File: src/rtl/slave2wb_pkg.sv
// slave2wb shared types and helpers.
// Bridges Wishbone B4 pipelined masters onto req/gnt/rvalid slaves.
package slave2wb_pkg;

  typedef enum logic [1:0] {
    IDLE   = 2'd0,
    ACTIVE = 2'd1,
    DRAIN  = 2'd2
  } state_e;

  localparam int unsigned AW_DEF      = 32;
  localparam int unsigned DW_DEF      = 32;
  localparam int unsigned MAX_OUT_DEF = 4;
  localparam int unsigned TIMEOUT_DEF = 255;

  function automatic int unsigned cnt_width(
    input int unsigned max_out
  );
    int unsigned w;
    w = $clog2(max_out + 1);
    if (w < 1) w = 1;
    return w;
  endfunction

endpackage

File: src/rtl/slave2wb_timeout.sv
// Hung-slave watchdog: counts enabled cycles, pulses expire_o
// on the cycle the count reaches TIMEOUT-1.
module slave2wb_timeout
  import slave2wb_pkg::*;
#(
  parameter int unsigned TIMEOUT = TIMEOUT_DEF
) (
  input  logic clk,
  input  logic rst_n,
  input  logic clr_i,
  input  logic en_i,
  output logic expire_o
);

  localparam int unsigned TW =
    (TIMEOUT < 2) ? 1 : $clog2(TIMEOUT);
  localparam logic [TW-1:0] LAST = TW'(TIMEOUT - 1);
  localparam logic ENABLED = (TIMEOUT != 0);

  logic [TW-1:0] timer_q, timer_d;

  always_comb begin
    timer_d = timer_q;
    if (clr_i)     timer_d = '0;
    else if (en_i) timer_d = timer_q + TW'(1);
  end

  always_ff @(posedge clk or negedge rst_n) begin
    if (!rst_n) timer_q <= '0;
    else        timer_q <= timer_d;
  end

  assign expire_o = ENABLED & en_i & ~clr_i
                  & (timer_q == LAST);

endmodule

File: src/rtl/slave2wb_pipe.sv
// Wishbone B4 pipelined slave to req/gnt/rvalid bridge with
// in-order responses, orphan draining and a hung-slave timeout.
module slave2wb_pipe
  import slave2wb_pkg::*;
#(
  parameter int unsigned AW              = AW_DEF,
  parameter int unsigned DW              = DW_DEF,
  parameter int unsigned MAX_OUTSTANDING = MAX_OUT_DEF,
  parameter int unsigned TIMEOUT         = TIMEOUT_DEF
) (
  input  logic            clk,
  input  logic            rst_n,
  input  logic            wb_cyc,
  input  logic            wb_stb,
  input  logic            wb_we,
  input  logic [AW-1:0]   wb_adr,
  input  logic [DW/8-1:0] wb_sel,
  input  logic [DW-1:0]   wb_dat_i,
  output logic [DW-1:0]   wb_dat_o,
  output logic            wb_ack,
  output logic            wb_err,
  output logic            wb_stall,
  output logic            slv_req,
  output logic            slv_we,
  output logic [AW-1:0]   slv_addr,
  output logic [DW/8-1:0] slv_be,
  output logic [DW-1:0]   slv_wdata,
  input  logic            slv_gnt,
  input  logic            slv_rvalid,
  input  logic [DW-1:0]   slv_rdata,
  input  logic            slv_err
);

  localparam int unsigned CW = cnt_width(MAX_OUTSTANDING);
  localparam logic [CW-1:0] CMAX = CW'(MAX_OUTSTANDING);

  state_e          state_q, state_d;
  logic [CW-1:0]   count_q, count_d;
  logic            ack_q, ack_d;
  logic            err_q, err_d;
  logic [DW-1:0]   dat_q, dat_d;

  logic accept, rsp, take;
  logic tmr_en, tmr_clr, expire;

  assign slv_req   = wb_cyc & wb_stb
                   & (state_q != DRAIN)
                   & (count_q < CMAX);
  assign slv_we    = wb_we;
  assign slv_addr  = wb_adr;
  assign slv_be    = wb_sel;
  assign slv_wdata = wb_dat_i;

  assign accept   = slv_req & slv_gnt;
  assign wb_stall = ~accept;

  // A response with nothing outstanding is stale and dropped.
  assign rsp  = slv_rvalid & (count_q != '0);
  assign take = rsp & (state_q != DRAIN);

  always_comb begin
    count_d = count_q;
    if (accept & ~rsp)      count_d = count_q + CW'(1);
    else if (~accept & rsp) count_d = count_q - CW'(1);
  end

  assign tmr_en  = (state_q == ACTIVE) & (count_q != '0)
                 & ~slv_rvalid;
  assign tmr_clr = slv_rvalid | (state_q != ACTIVE);

  slave2wb_timeout #(
    .TIMEOUT (TIMEOUT)
  ) u_timeout (
    .clk      (clk),
    .rst_n    (rst_n),
    .clr_i    (tmr_clr),
    .en_i     (tmr_en),
    .expire_o (expire)
  );

  always_comb begin
    state_d = state_q;
    unique case (state_q)
      IDLE: begin
        if (accept) state_d = ACTIVE;
      end
      ACTIVE: begin
        if (expire)                state_d = DRAIN;
        else if (count_d == '0)    state_d = IDLE;
        else if (!wb_cyc)          state_d = DRAIN;
      end
      DRAIN: begin
        if (count_d == '0) state_d = IDLE;
      end
      default: state_d = IDLE;
    endcase
  end

  always_comb begin
    ack_d = take & ~slv_err;
    err_d = (take & slv_err) | expire;
    dat_d = take ? slv_rdata : dat_q;
  end

  always_ff @(posedge clk or negedge rst_n) begin
    if (!rst_n) begin
      state_q <= IDLE;
      count_q <= '0;
      ack_q   <= 1'b0;
      err_q   <= 1'b0;
      dat_q   <= '0;
    end else begin
      state_q <= state_d;
      count_q <= count_d;
      ack_q   <= ack_d;
      err_q   <= err_d;
      dat_q   <= dat_d;
    end
  end

  assign wb_ack   = ack_q;
  assign wb_err   = err_q;
  assign wb_dat_o = dat_q;

endmodule
File: config.mk
export PLATFORM = asap7
export DESIGN_NAME = slave2wb_pipe
export DESIGN_NICKNAME = d
export VERILOG_FILES = /design/src/rtl/slave2wb_pkg.sv /design/src/rtl/slave2wb_timeout.sv /design/src/rtl/slave2wb_pipe.sv
export SDC_FILE = /design/constraint.sdc
export NUM_CORES = 1
export LEC_CHECK = 0
export BUFFER_PORTS_ARGS = -buffer_cell BUFx4_ASAP7_75t_R
export CORE_ASPECT_RATIO = 0.7
export CORE_MARGIN = 1
export CORE_UTILIZATION = 30
export CORNER = BC
export CTS_CLUSTER_SIZE = 12
export DETAILED_ROUTE_END_ITERATION = 10
export GPL_TIMING_DRIVEN = 0
export PLACE_DENSITY = 0.69
export SYNTH_ARGS = -nofsm -noshare
export SYNTH_HDL_FRONTEND = slang
export SYNTH_SLANG_ARGS = --single-unit
File: constraint.sdc
# times in ps, capacitances in fF
create_clock -name clk -period 180 [get_ports clk]
set_input_delay 9 -clock clk [delete_from_list [all_inputs] [get_ports clk]]
set_output_delay 9 -clock clk [all_outputs]
set_load 0.5 [all_outputs]
Word level (Yosys, flattened, before mapping)

Index checks and enable logic that the tools add are counted.

$mul: 0
Eq/ne operators: 8
Bitwise logic cells: 21
Add/subtract/negate cells: 3
Mux-type cells: 10
Divide/modulo/power cells: 0
$lt $le $gt $ge: 1
Shift operators: 0
Reductions and logical operators: 5

Operators with widths:

| kind                | count |
|---|---|
| $mux 8              | 2 |
| $and 1x1->1         | 14 |
| $mux 2              | 5 |
| $add 8x1->8 const B | 1 |
| $eq 8x8->1 const B  | 1 |
| $mux 3              | 2 |
| $ne 2x2->1 const B  | 3 |
| $pmux 2 s3          | 1 |
| $not 1->1           | 5 |
| $ne 4x3->1 const B  | 1 |
| $add 3x1->3 const B | 1 |
| $logic_not 3->1     | 1 |
| $lt 3x3->1 const B  | 1 |
| $reduce_and 3->1    | 1 |
| $reduce_bool 3->1   | 1 |
| $sub 3x1->3 const B | 1 |
| $eq 2x1->1 const B  | 1 |
| $eq 2x2->1 const B  | 1 |
| $logic_not 2->1     | 1 |
| $ne 2x1->1 const B  | 1 |
| $or 1x1->1          | 2 |
| $reduce_bool 2->1   | 1 |

Output and inout port bits: 105
Bits in registers: 47
Bits in read-only memories: 0
Input port bits: 108
Memory bits (writable): 0
Word-level logic and storage cells: 54
Memories kept: 0
Bits in latches: 0

Logic depth before layout (Yosys ltp)

Gate-level depths: netlist of run 1.

Depth after elaboration: 12
Gate-level depth with buffers: 7
Depth with buffers taken out: 5

Cells and area by module

Synthesis of run 1 repeated with hierarchy kept, for this count alone.

Cell total of the unflattened synthesis: 309
Area total of the unflattened synthesis: 39.453 µm²

Modules (own cells, without submodules):

| module           | area an instance (µm²) | times used | seq. area each (µm²) | cells each |
|---|---|---|---|---|
| slave2wb_pipe    | 31.609                 | 1          | 14.784               | 256 |
| slave2wb_timeout | 7.844                  | 1          | 3.033                | 53 |

Least setup slack after synthesis of run 1

OpenSTA, ideal clock, no wires.

Path kind: reg2reg
Start point: register count_q[0]
End point: register u_timeout.timer_q[4]
Path buffers: 1
Arrival: 164.0 ps
Library setup time: 14.7 ps
Setup slack: 1.4 ps
Stages on the path, launching flop included: 6
Data required time: 165.3 ps
Clock period less this slack: 178.6 ps
Cell sequence: DFFASRHQNx1 AND3x1 BUFx6f OR5x1 XOR2x2 AND2x2

Word-level cells in the longest chain between the ends: 4

Ends and longest elaborated chain:

| item                        | line                   | text |
|---|---|---|
| start, declared             | slave2wb_pipe.sv:38    | `logic [CW-1:0] count_q, count_d;` |
| start signal, assigned      | slave2wb_pipe.sv:114   | `count_q <= count_d;` |
| $reduce_bool 3->1           | slave2wb_pipe.sv:67    | `assign tmr_en = (state_q == ACTIVE) & (count_q != '0)` |
| $and 1x1->1                 | slave2wb_pipe.sv:67    |  |
| $and 1x1->1                 | slave2wb_pipe.sv:68    | `& ~slv_rvalid;` |
| $reduce_bool 2->1 (no line) | -                      |  |
| end signal, assigned        | slave2wb_timeout.sv:30 | `else timer_q <= timer_d;` |
| end, declared               | slave2wb_timeout.sv:20 | `logic [TW-1:0] timer_q, timer_d;` |

Every way passes these cells.
A chain may end at the register's enable or synchronous reset.

Final worst setup path of run 1

Start point: register count_q[0]
End point: register dat_q[28], in the netlist wb_dat_o[28]

Word-level cells in the longest chain between the ends: 3

Ends and longest elaborated chain:

| item                 | line                 | text |
|---|---|---|
| $reduce_bool 3->1    | slave2wb_pipe.sv:58  | `assign rsp = slv_rvalid & (count_q != '0);` |
| $and 1x1->1          | slave2wb_pipe.sv:58  |  |
| $and 1x1->1          | slave2wb_pipe.sv:59  | `assign take = rsp & (state_q != DRAIN);` |
| end signal, assigned | slave2wb_pipe.sv:117 | `dat_q <= dat_d;` |
| end, declared        | slave2wb_pipe.sv:41  | `logic [DW-1:0] dat_q, dat_d;` |

Every way passes these cells.

==> metrics, run 1 <==
Syn-to-layout area delta=68.2%; nets@finish=672; largest net degree at the start of global routing=between 40 and 50; CTS Buf Count=5; Util after Layout=about half; port bufs=143; kind of end point of the critical path=flip-flop; grt ovf=0; DR vias/cell=5.38; maximum clock insertion buffer count=2; Ys Warns=1; Internal=~1.4 mW; Clk Latency, worst-skew pair=between 40 and 50 ps; Comb pwr share=54.6%; Final Cycle Share=104%; I/O Pins=roughly 210; clock share of power=around a tenth; unrepaired setup endpoints after global routing=true; switching share of power=32.0%; maximum clock rate=~5.3 GHz; synth unique cells=25; drt first pass iters=3; final setup violation count=25; Slew headroom=between 50% and 60%; die height=11.4 µm; Pleak=35.0 nW; critical path startpoint category=flip-flop; failing checks=negative setup slack; post-synthesis sequential area ratio=47.3%; min Tclk post-route=187 ps; Netlist Area Pre-Place=around 38 µm²; CTS tree=built; Final Slew Violations=0; detailed placement HPWL=785 µm; HP Class=in2reg; routed length per instance=1.59 µm; crit-path max FO=8; Total GRT Usage=6.83%; pwr/cell area=32300 nW/µm²; htree depth=2; Placer Congestion=0.556; Routed WL=roughly 1000 µm; total number of vias=3406; Sequential Power Share=35.3%; Initial Util=a little under a third; worst-margin pin slew=153 ps; DRC viols=0; Final Power=~2 mW; most common cell after layout, fill and taps aside=BUFx4; WP data arrival=between 200 and 250 ps; status=finished with violations; clock-pin slew on the worst setup and hold paths=between 15 and 20 ps; Setup CP Type=reg2reg; Synth Register Bits=47; Max Cap Viol=0; final hold viol count=0; global-route wire length before repair=1570 µm; Req. time, crit path=210 ps; drt initial violations=47; vias in the first global route=3469; Root Driver=BUFx4; Mean Syn Cell Area=0.132 µm²; die width=around 15 µm; total core area=between 100 and 150 µm²; clk_skew=2.20 ps; Antenna diodes=0; Rows=34; layout cell share with drive strength beyond 1=63.5%; Num Clock Sinks=47; Gate Count Post-Synth=285; commonest cells after routing, fill and taps aside=148 x BUFx4, 142 x BUFx2, 47 x DFFASRHQNx1, 47 x TIEHIx1, 42 x INVx1; Final Worst Setup Slack=-7.04 ps; Max rail drop VDD=~6.5 mV; die area=between 150 and 200 µm²; post-route ant nets=0; Sw Pwr=approximately 0.66 mW
## cells by family (layout without fill, tap and decap cells)
group           Yosys count  after routing  share of synthesized area (%)
compound gates           48             48                           13.7
xor+xnor                  4              4                           1.70
buf+inv                 120            354                           21.4
flops                    47             47                           47.3
other cells               1             47                          0.116
simple gates             65             65                           15.8
## power groups by stage
stage	clock network, mW	logic (mW)	registers, mW
final	0.209	1.12	0.722
after global routing	0.226	1.17	0.734
after CTS	0.216	1.10	0.722
after detailed placement	0	1.01	0.742
after global placement	0	1.00	0.740
after floorplan	0	0.609	0.728
## layer usage
layer / global-route usage (%) / wire [µm] / vias up
M1: - / - / 1332
M2: 15.1 / 355 / 1633
M3: 12.6 / 431 / 306
M4: 2.92 / 115 / 135
M5: 3.03 / 103 / 0
M6: 0 / 0 / 0
M7: 0 / 0 / -
## area by class of cell
type	instances	area, µm²
fill	604	59.0
timing repair buffer	226	20.9
sequential	47	17.8
multi-input combinational	117	11.8
buffer	77	6.18
tie	47	2.06
tap	68	1.98
inverter	43	1.90
clock buffer	6	0.583
clock inverter	2	0.146
## metrics by stage
step	cell area [µm²]	hold WS [ps]	worst slack (ps)	cells	setup TNS [ps]
2_1_floorplan	39.7	-7.90	1.37	331	0
3_3_place_gp	56.3	23.3	-7.43	542	-159
3_5_place_dp	56.3	23.2	-9.64	542	-219
4_1_cts	63.0	1.02	-6.52	630	-117
5_1_grt	63.4	1.85	-10.9	633	-250
6_report	63.4	2.24	-7.04	633	-92.7
## final timing paths
| path | start | cells after the start | slack [ps] | to |
|---|---|---|---|---|
| worst max-delay path | count_q[0] | 7 | -7 | wb_dat_o[28] |
| worst min-delay path | wb_cyc | 4 | 2 | state_q[1] |
| worst max register to register | count_q[0] | 7 | -7 | wb_dat_o[28] |
| worst min register to register | wb_dat_o[22] | 2 | 48 | wb_dat_o[22] |
| max in group asynchronous | rst_n | 3 | 127 | count_q[1] |
| min in group asynchronous | rst_n | 3 | 20 | wb_dat_o[18] |
## critical path: stages, from the launching register on
cell and delay (ps):
DFFASRHQNx1 55, AND3x1 21, BUFx6f 15, AO211x2 20, BUFx6f 18, BUFx6f 16
NAND2x1 8, OA21x2 17
## timing repair
action,in CTS,in global routing
hold buffers,71,0
pin swaps,2,3
gates resized for setup,1,5
setup buffers,9,2
endpoints found under the setup margin,37,38
gates cloned,0,1
endpoints found under the hold margin,84,0
## cell usage after synthesis (all sizes together)
cell	instances	area [µm²]
BUF	77	6.17
DFFASRHQN	47	17.8
INV	43	1.88
NAND2	37	3.24
OA21	35	3.57
AND3	8	0.700
OAI21	6	0.700
AND2	4	0.350
OR4	4	0.408
OR5	4	0.467
AO21	3	0.262
AND4	2	0.204
NOR2	2	0.175
OR3	2	0.175
XNOR2	2	0.321
XOR2	2	0.321
AO211	1	0.233
AO32	1	0.117
AOI211	1	0.175
NOR3	1	0.160
OA211	1	0.117
OR2	1	0.0875
TIEHI	1	0.0437
## state kept, by name, summed over array words and instances (netlist names)
name and cells:
wb_err 1, wb_dat_o 32, u_timeout.timer_q 8, state_q 2
wb_ack 1, count_q 3
Power figures use the tool's default switching activity.
==> run 2: changes to the inputs <==
Settings changed: PLACE_DENSITY 0.69 to 0.67.
Clock period 180 ps to 185 ps, I/O delays scaled along.
==> metrics, run 2 (synthesis gave the netlist of run 1 again) <==
status=finished, final reports clean (was finished with violations); DRC viols=0 (unchanged); global-route wire length before repair=1570 µm (about the same); maximum clock insertion buffer count=2 (unchanged); placed cells=542 (unchanged); DR vias/cell=5.44 (was 5.38); drt initial violations=45 (was 47); Final Cycle Share=99.9% (was 104%); clk_skew=2.74 ps (was 2.20 ps); Initial Util=30.8% (unchanged); CTS Buf Count=5 (unchanged); total core area=122 µm² (unchanged); port bufs=143 (unchanged); footprint of the multi-input gates=11.8 µm² (about the same); WP data arrival=215 ps (was 217 ps); HP Class=in2reg (unchanged); crit-path max FO=10 (was 8); total number of vias=3430 (was 3406); I/O Pins=213 (unchanged); final std cells w/o fill=630 (was 633); kind of end point of the critical path=flip-flop (unchanged); Final Slew Violations=0 (unchanged); Routed WL=1010 µm (about the same); unrepaired setup endpoints after global routing=true (unchanged); min Tclk post-route=185 ps (was 187 ps); Final Power=2.03 mW (was 2.05 mW); routed length per instance=1.60 µm (was 1.59 µm); register area=17.8 µm² (unchanged); grt ovf=0 (unchanged); Layout fillers=616 (was 604); drt first pass iters=4 (was 3); final hold viol count=0 (unchanged); M2 Wirelength=349 µm (was 355 µm); Slew headroom=51.5% (was 52.1%); Syn-to-layout area delta=68.6% (was 68.2%); nets@finish=670 (was 672); max reg flops=32 (unchanged); die height=11.4 µm (unchanged); Rows=34 (unchanged); die width=15.4 µm (unchanged); Max rail drop VDD=7.34 mV (was 6.48 mV); largest net degree at the start of global routing=48 (unchanged); Antenna diodes=0 (unchanged); Pleak=35.2 nW (was 35.0 nW); worst-margin pin slew=155 ps (was 153 ps); Clk Latency, worst-skew pair=43 ps (about the same); critical path startpoint category=flip-flop (unchanged); final setup violation count=0 (was 25); Root Driver=BUFx4 (unchanged); DR WL M4=121 µm (was 115 µm); clock-pin slew on the worst setup and hold paths=19 ps (about the same); Num Clock Sinks=47 (unchanged); pwr/cell area=31900 nW/µm² (was 32300 nW/µm²); CTS tree=built (unchanged); die area=175 µm² (unchanged); layout cell share with drive strength beyond 1=63.2% (was 63.5%); Req. time, crit path=216 ps (was 210 ps); maximum clock rate=5.41 GHz (was 5.35 GHz); post-route ant nets=0 (unchanged); Max Cap Viol=0 (unchanged); detailed placement HPWL=785 µm (about the same); WL M3=424 µm (was 431 µm); htree depth=2 (unchanged); Placer Congestion=0.546 (was 0.556); final setup TNS=0 ps (was -92.7 ps); vias in the first global route=3566 (was 3469); Setup CP Type=reg2reg (unchanged); Util after Layout=51.9% (was 51.8%); most common cell after layout, fill and taps aside=BUFx4 (unchanged); commonest cells after routing, fill and taps aside=148 x BUFx4, 139 x BUFx2, 47 x DFFASRHQNx1, 47 x TIEHIx1, 42 x INVx1 (was 148 x BUFx4, 142 x BUFx2, 47 x DFFASRHQNx1, 47 x TIEHIx1, 42 x INVx1); Total GRT Usage=6.87% (was 6.83%)
==> run 2: changes by cell type in the layout (fill, tap and decap cells not counted) <==
cell	before	now
INVx5	0	1
BUFx12f	1	3
BUFx4f	1	0
NAND2x2	1	0
BUFx2	142	139
INVx3	2	0
BUFx8	0	1
BUFx6f	6	5
NAND2x1	36	37
==> run 2: stage by stage <==
stage                     cell area [µm²]  worst slack [ps]  hold WS (ps)
after floorplan                      39.7              6.37         -7.65
after global placement               56.3             -1.39          23.8
after detailed placement             56.3             -2.04          24.3
after CTS                            63.0             0.464         0.875
after global routing                 63.5             -3.18          1.24
final                                63.5             0.169          1.50
==> run 2: report_power, final <==
part	leakage [nW]	switching, mW	internal (mW)
combinational	29.1	0.394	0.711
sequential	5.49	0.120	0.584
clock	0.614	0.124	0.0940
==> run 2: path summary, 6_finish.rpt <==
kind / start / end / slack [ps] / cells after the start
setup / recovery: count_q[2] / wb_dat_o[24] / 0.2 / 6
hold / removal: slv_err / wb_ack / 1 / 4
setup reg to reg: count_q[2] / wb_dat_o[24] / 0.2 / 6
hold reg to reg: count_q[2] / count_q[2] / 45 / 1
max in group asynchronous: rst_n / count_q[1] / 131 / 3
min in group asynchronous: rst_n / wb_dat_o[18] / 23 / 3
==> run 2: final cells by class <==
cell class | instances | area share, %
Sequential cell | 47 | 28.0
Timing Repair Buffer | 224 | 32.7
Multi-Input combinational cell | 117 | 18.5
Clock inverter | 1 | 0.161
Tap cell | 68 | 3.12
Clock buffer | 6 | 1.08
Tie cell | 47 | 3.24
Buffer | 77 | 10.1
Inverter | 43 | 2.98
==> run 2: metal layers <==
layer | up-vias | share of wire, % | track usage (%)
M7 | - | 0 | 0
M3 | 289 | 42 | 12.5
M5 | 0 | 11 | 3.50
M6 | 0 | 0 | 0
M2 | 1679 | 35 | 14.7
M4 | 135 | 12 | 3.25
M1 | 1327 | - | -
==> run 2: timing repair <==
action / CTS / global route
gates resized for setup: 5 / 5
hold endpoints to repair: 84 / 0
endpoints found under the setup margin: 31 / 31
hold buffers: 70 / 0
setup buffers: 7 / 2
cloned: 2 / 0
pin swaps: 3 / 1
==> run 2: critical path, cell delays in order (launching register included) <==
cell and delay, ps:
DFFASRHQNx1 55, AND3x1 25, BUFx6f 15, AO211x2 24, BUFx6f 18, BUFx6f 16, OA21x2 16
==> run 3: changes to the inputs <==
Settings changed: PLACE_DENSITY 0.67 to 0.73.
==> metrics, run 3 (synthesis gave the netlist of run 1 again) <==
Routed WL=1010 µm (about the same); Largest stage delay, worst path=55 ps (about the same); final std cells w/o fill=634 (was 630); clock-pin slew on the worst setup and hold paths=19 ps (about the same); unrepaired setup endpoints after global routing=false (was true); Initial Util=30.8% (unchanged); R2R depth=4 (was 6); reg-to-reg slack, setup=4 ps (was 0.2 ps); nets@finish=673 (was 670); critical path's top delay family=simple AND/OR/NAND/NOR gates (was flip-flops); DR WL M4=113 µm (was 121 µm); Final Cycle Share=98.0% (was 99.9%); M2 Wirelength=341 µm (was 349 µm); Hold Path Stages=4 (unchanged); Total GRT Usage=6.93% (was 6.87%); critical path's slowest cell=DFFASRHQNx1 (unchanged); max reg flops=32 (unchanged); kind of end point of the critical path=flip-flop (unchanged); htree depth=2 (unchanged); Rows=34 (unchanged); WP data arrival=211 ps (was 215 ps); Clk Latency, worst-skew pair=43 ps (about the same); largest net degree at the start of global routing=48 (unchanged); maximum clock rate=5.52 GHz (was 5.41 GHz); CP cell instances=OR4x1 > OR5x1 > XOR2x2 > AND2x2 (was AND3x1 > BUFx6f > AO211x2 > BUFx6f > BUFx6f > OA21x2); clk_skew=2.36 ps (was 2.74 ps); Syn-to-layout area delta=69.3% (was 68.6%); Pleak=35.6 nW (was 35.2 nW); crit-path max FO=5 (was 10); post-route ant nets=0 (unchanged); most common cell after layout, fill and taps aside=BUFx4 (unchanged); commonest cells after routing, fill and taps aside=148 x BUFx4, 142 x BUFx2, 47 x DFFASRHQNx1, 47 x TIEHIx1, 43 x INVx1 (was 148 x BUFx4, 139 x BUFx2, 47 x DFFASRHQNx1, 47 x TIEHIx1, 42 x INVx1); die width=15.4 µm (unchanged); I/O Pins=213 (unchanged); global-route wire length before repair=1590 µm (was 1570 µm); critical path startpoint category=flip-flop (unchanged); startpoint of the worst hold path=wb_cyc (was slv_err); drt first pass iters=2 (was 4); final instance area=63.8 µm² (was 63.5 µm²); reg-to-reg endpoint=u_timeout.timer_q[7] (was wb_dat_o[24]); Hold Crit Endpoint=state_q[1] (was wb_ack); drt initial violations=62 (was 45); HP Class=in2reg (unchanged); Placer Congestion=0.553 (was 0.546); FF-to-FF Start=u_timeout.timer_q[2] (was count_q[2]); DR vias/cell=5.51 (was 5.44); vias in the first global route=3653 (was 3566); total core area=122 µm² (unchanged); Antenna diodes=0 (unchanged); worst-margin pin slew=161 ps (was 155 ps); CTS tree=built (unchanged); maximum clock insertion buffer count=2 (unchanged); placed cells=542 (unchanged); detailed placement HPWL=787 µm (was 785 µm); total number of vias=3494 (was 3430); port bufs=143 (unchanged); Cell Area, Placed=56.3 µm² (unchanged); Crit path buffers/inverters=0 (was 3); Root Driver=BUFx4 (unchanged); Max rail drop VDD=7.09 mV (was 7.34 mV); layout cell share with drive strength beyond 1=63.3% (was 63.2%); post-cts resize count=0 (was 5); CTS Buf Count=5 (unchanged); Max Cap Viol=0 (unchanged); status=finished, final reports clean (unchanged); Num Clock Sinks=47 (unchanged); Setup CP Type=reg2reg (unchanged); final setup violation count=0 (unchanged); routed length per instance=1.59 µm (was 1.60 µm); die area=175 µm² (unchanged); WL M3=452 µm (was 424 µm); Final Slew Violations=0 (unchanged); Req. time, crit path=215 ps (was 216 ps); final hold viol count=0 (unchanged); die height=11.4 µm (unchanged); DRC viols=0 (unchanged); pwr/cell area=32400 nW/µm² (was 31900 nW/µm²); Slew headroom=49.6% (was 51.5%); grt ovf=0 (unchanged); min Tclk post-route=181 ps (was 185 ps)
==> run 3: cell types whose count changed in the layout (fill, tap and decap cells not counted) <==
cell | before | now
BUFx12 | 0 | 3
BUFx12f | 3 | 1
BUFx2 | 139 | 142
BUFx3 | 11 | 13
BUFx8 | 1 | 0
INVx1 | 42 | 43
INVx2 | 1 | 0
INVx5 | 1 | 0
==> run 3: what timing repair did <==
action / in CTS / in global routing
setup endpoints to repair: 32 / 27
setup buffers: 5 / 8
hold buffers: 71 / 0
pin swaps: 0 / 1
cloned: 0 / 0
hold endpoints to repair: 84 / 0
==> run 3: metrics by stage <==
step | power [mW] | TNS, ps | util [%] | hold slack [ps] | setup slack, ps
finish | 2.07 | 0 | 52.1 | 3.62 | 3.71
global route | 2.15 | 0 | 52.1 | 3.21 | 0.143
CTS | 2.06 | 0 | 51.5 | 2.17 | 0.685
detailed placement | 1.71 | -57.8 | 46.0 | 23.5 | -3.45
global placement | 1.69 | -25.0 | 46.0 | 23.7 | -2.04
floorplan | 1.30 | 0 | - | -7.65 | 6.37
==> run 3: worst max-delay path by stage <==
stage,slack [ps],endpoint,cells after the start,startpoint
after floorplan,6,u_timeout.timer_q[4],5,count_q[0]
after global placement,-2,wb_dat_o[0],6,count_q[2]
after detailed placement,-3,wb_dat_o[0],6,count_q[2]
after CTS,0.7,u_timeout.timer_q[7],4,u_timeout.timer_q[1]
after global routing,0.1,wb_dat_o[21],6,count_q[2]
final,4,u_timeout.timer_q[7],4,u_timeout.timer_q[2]
==> run 3: layout make-up <==
cell class	count	area (µm²)
Tie cell	47	2.06
Tap cell	68	1.98
Sequential cell	47	17.8
Multi-Input combinational cell	117	11.8
Buffer	77	6.17
Inverter	43	1.88
Fill cell	600	58.6
Timing Repair Buffer	227	20.9
Clock buffer	8	1.21
==> run 3: worst reg2reg max path: stages, from the launching register on <==
cell         delay (ps)
DFFASRHQNx1          55
OR4x1                34
OR5x1                39
XOR2x2               27
AND2x2               14
==> run 3: report_power, final <==
group / total, mW / internal [mW] / leakage, nW / switching [mW]
combinational: 1.08 / 0.683 / 29.1 / 0.396
sequential: 0.695 / 0.584 / 5.49 / 0.111
clock: 0.296 / 0.174 / 1.07 / 0.122
total: 2.07 / 1.44 / 35.6 / 0.629
==> run 3: routing by layer <==
layer / global-route usage, % / part of all wire [%] / vias up
M7: 0 / 0 / -
M4: 3.14 / 11 / 142
M1: - / - / 1334
M2: 14.2 / 34 / 1725
M6: 0 / 0 / 0
M3: 13.4 / 45 / 293
M5: 3.38 / 10 / 0
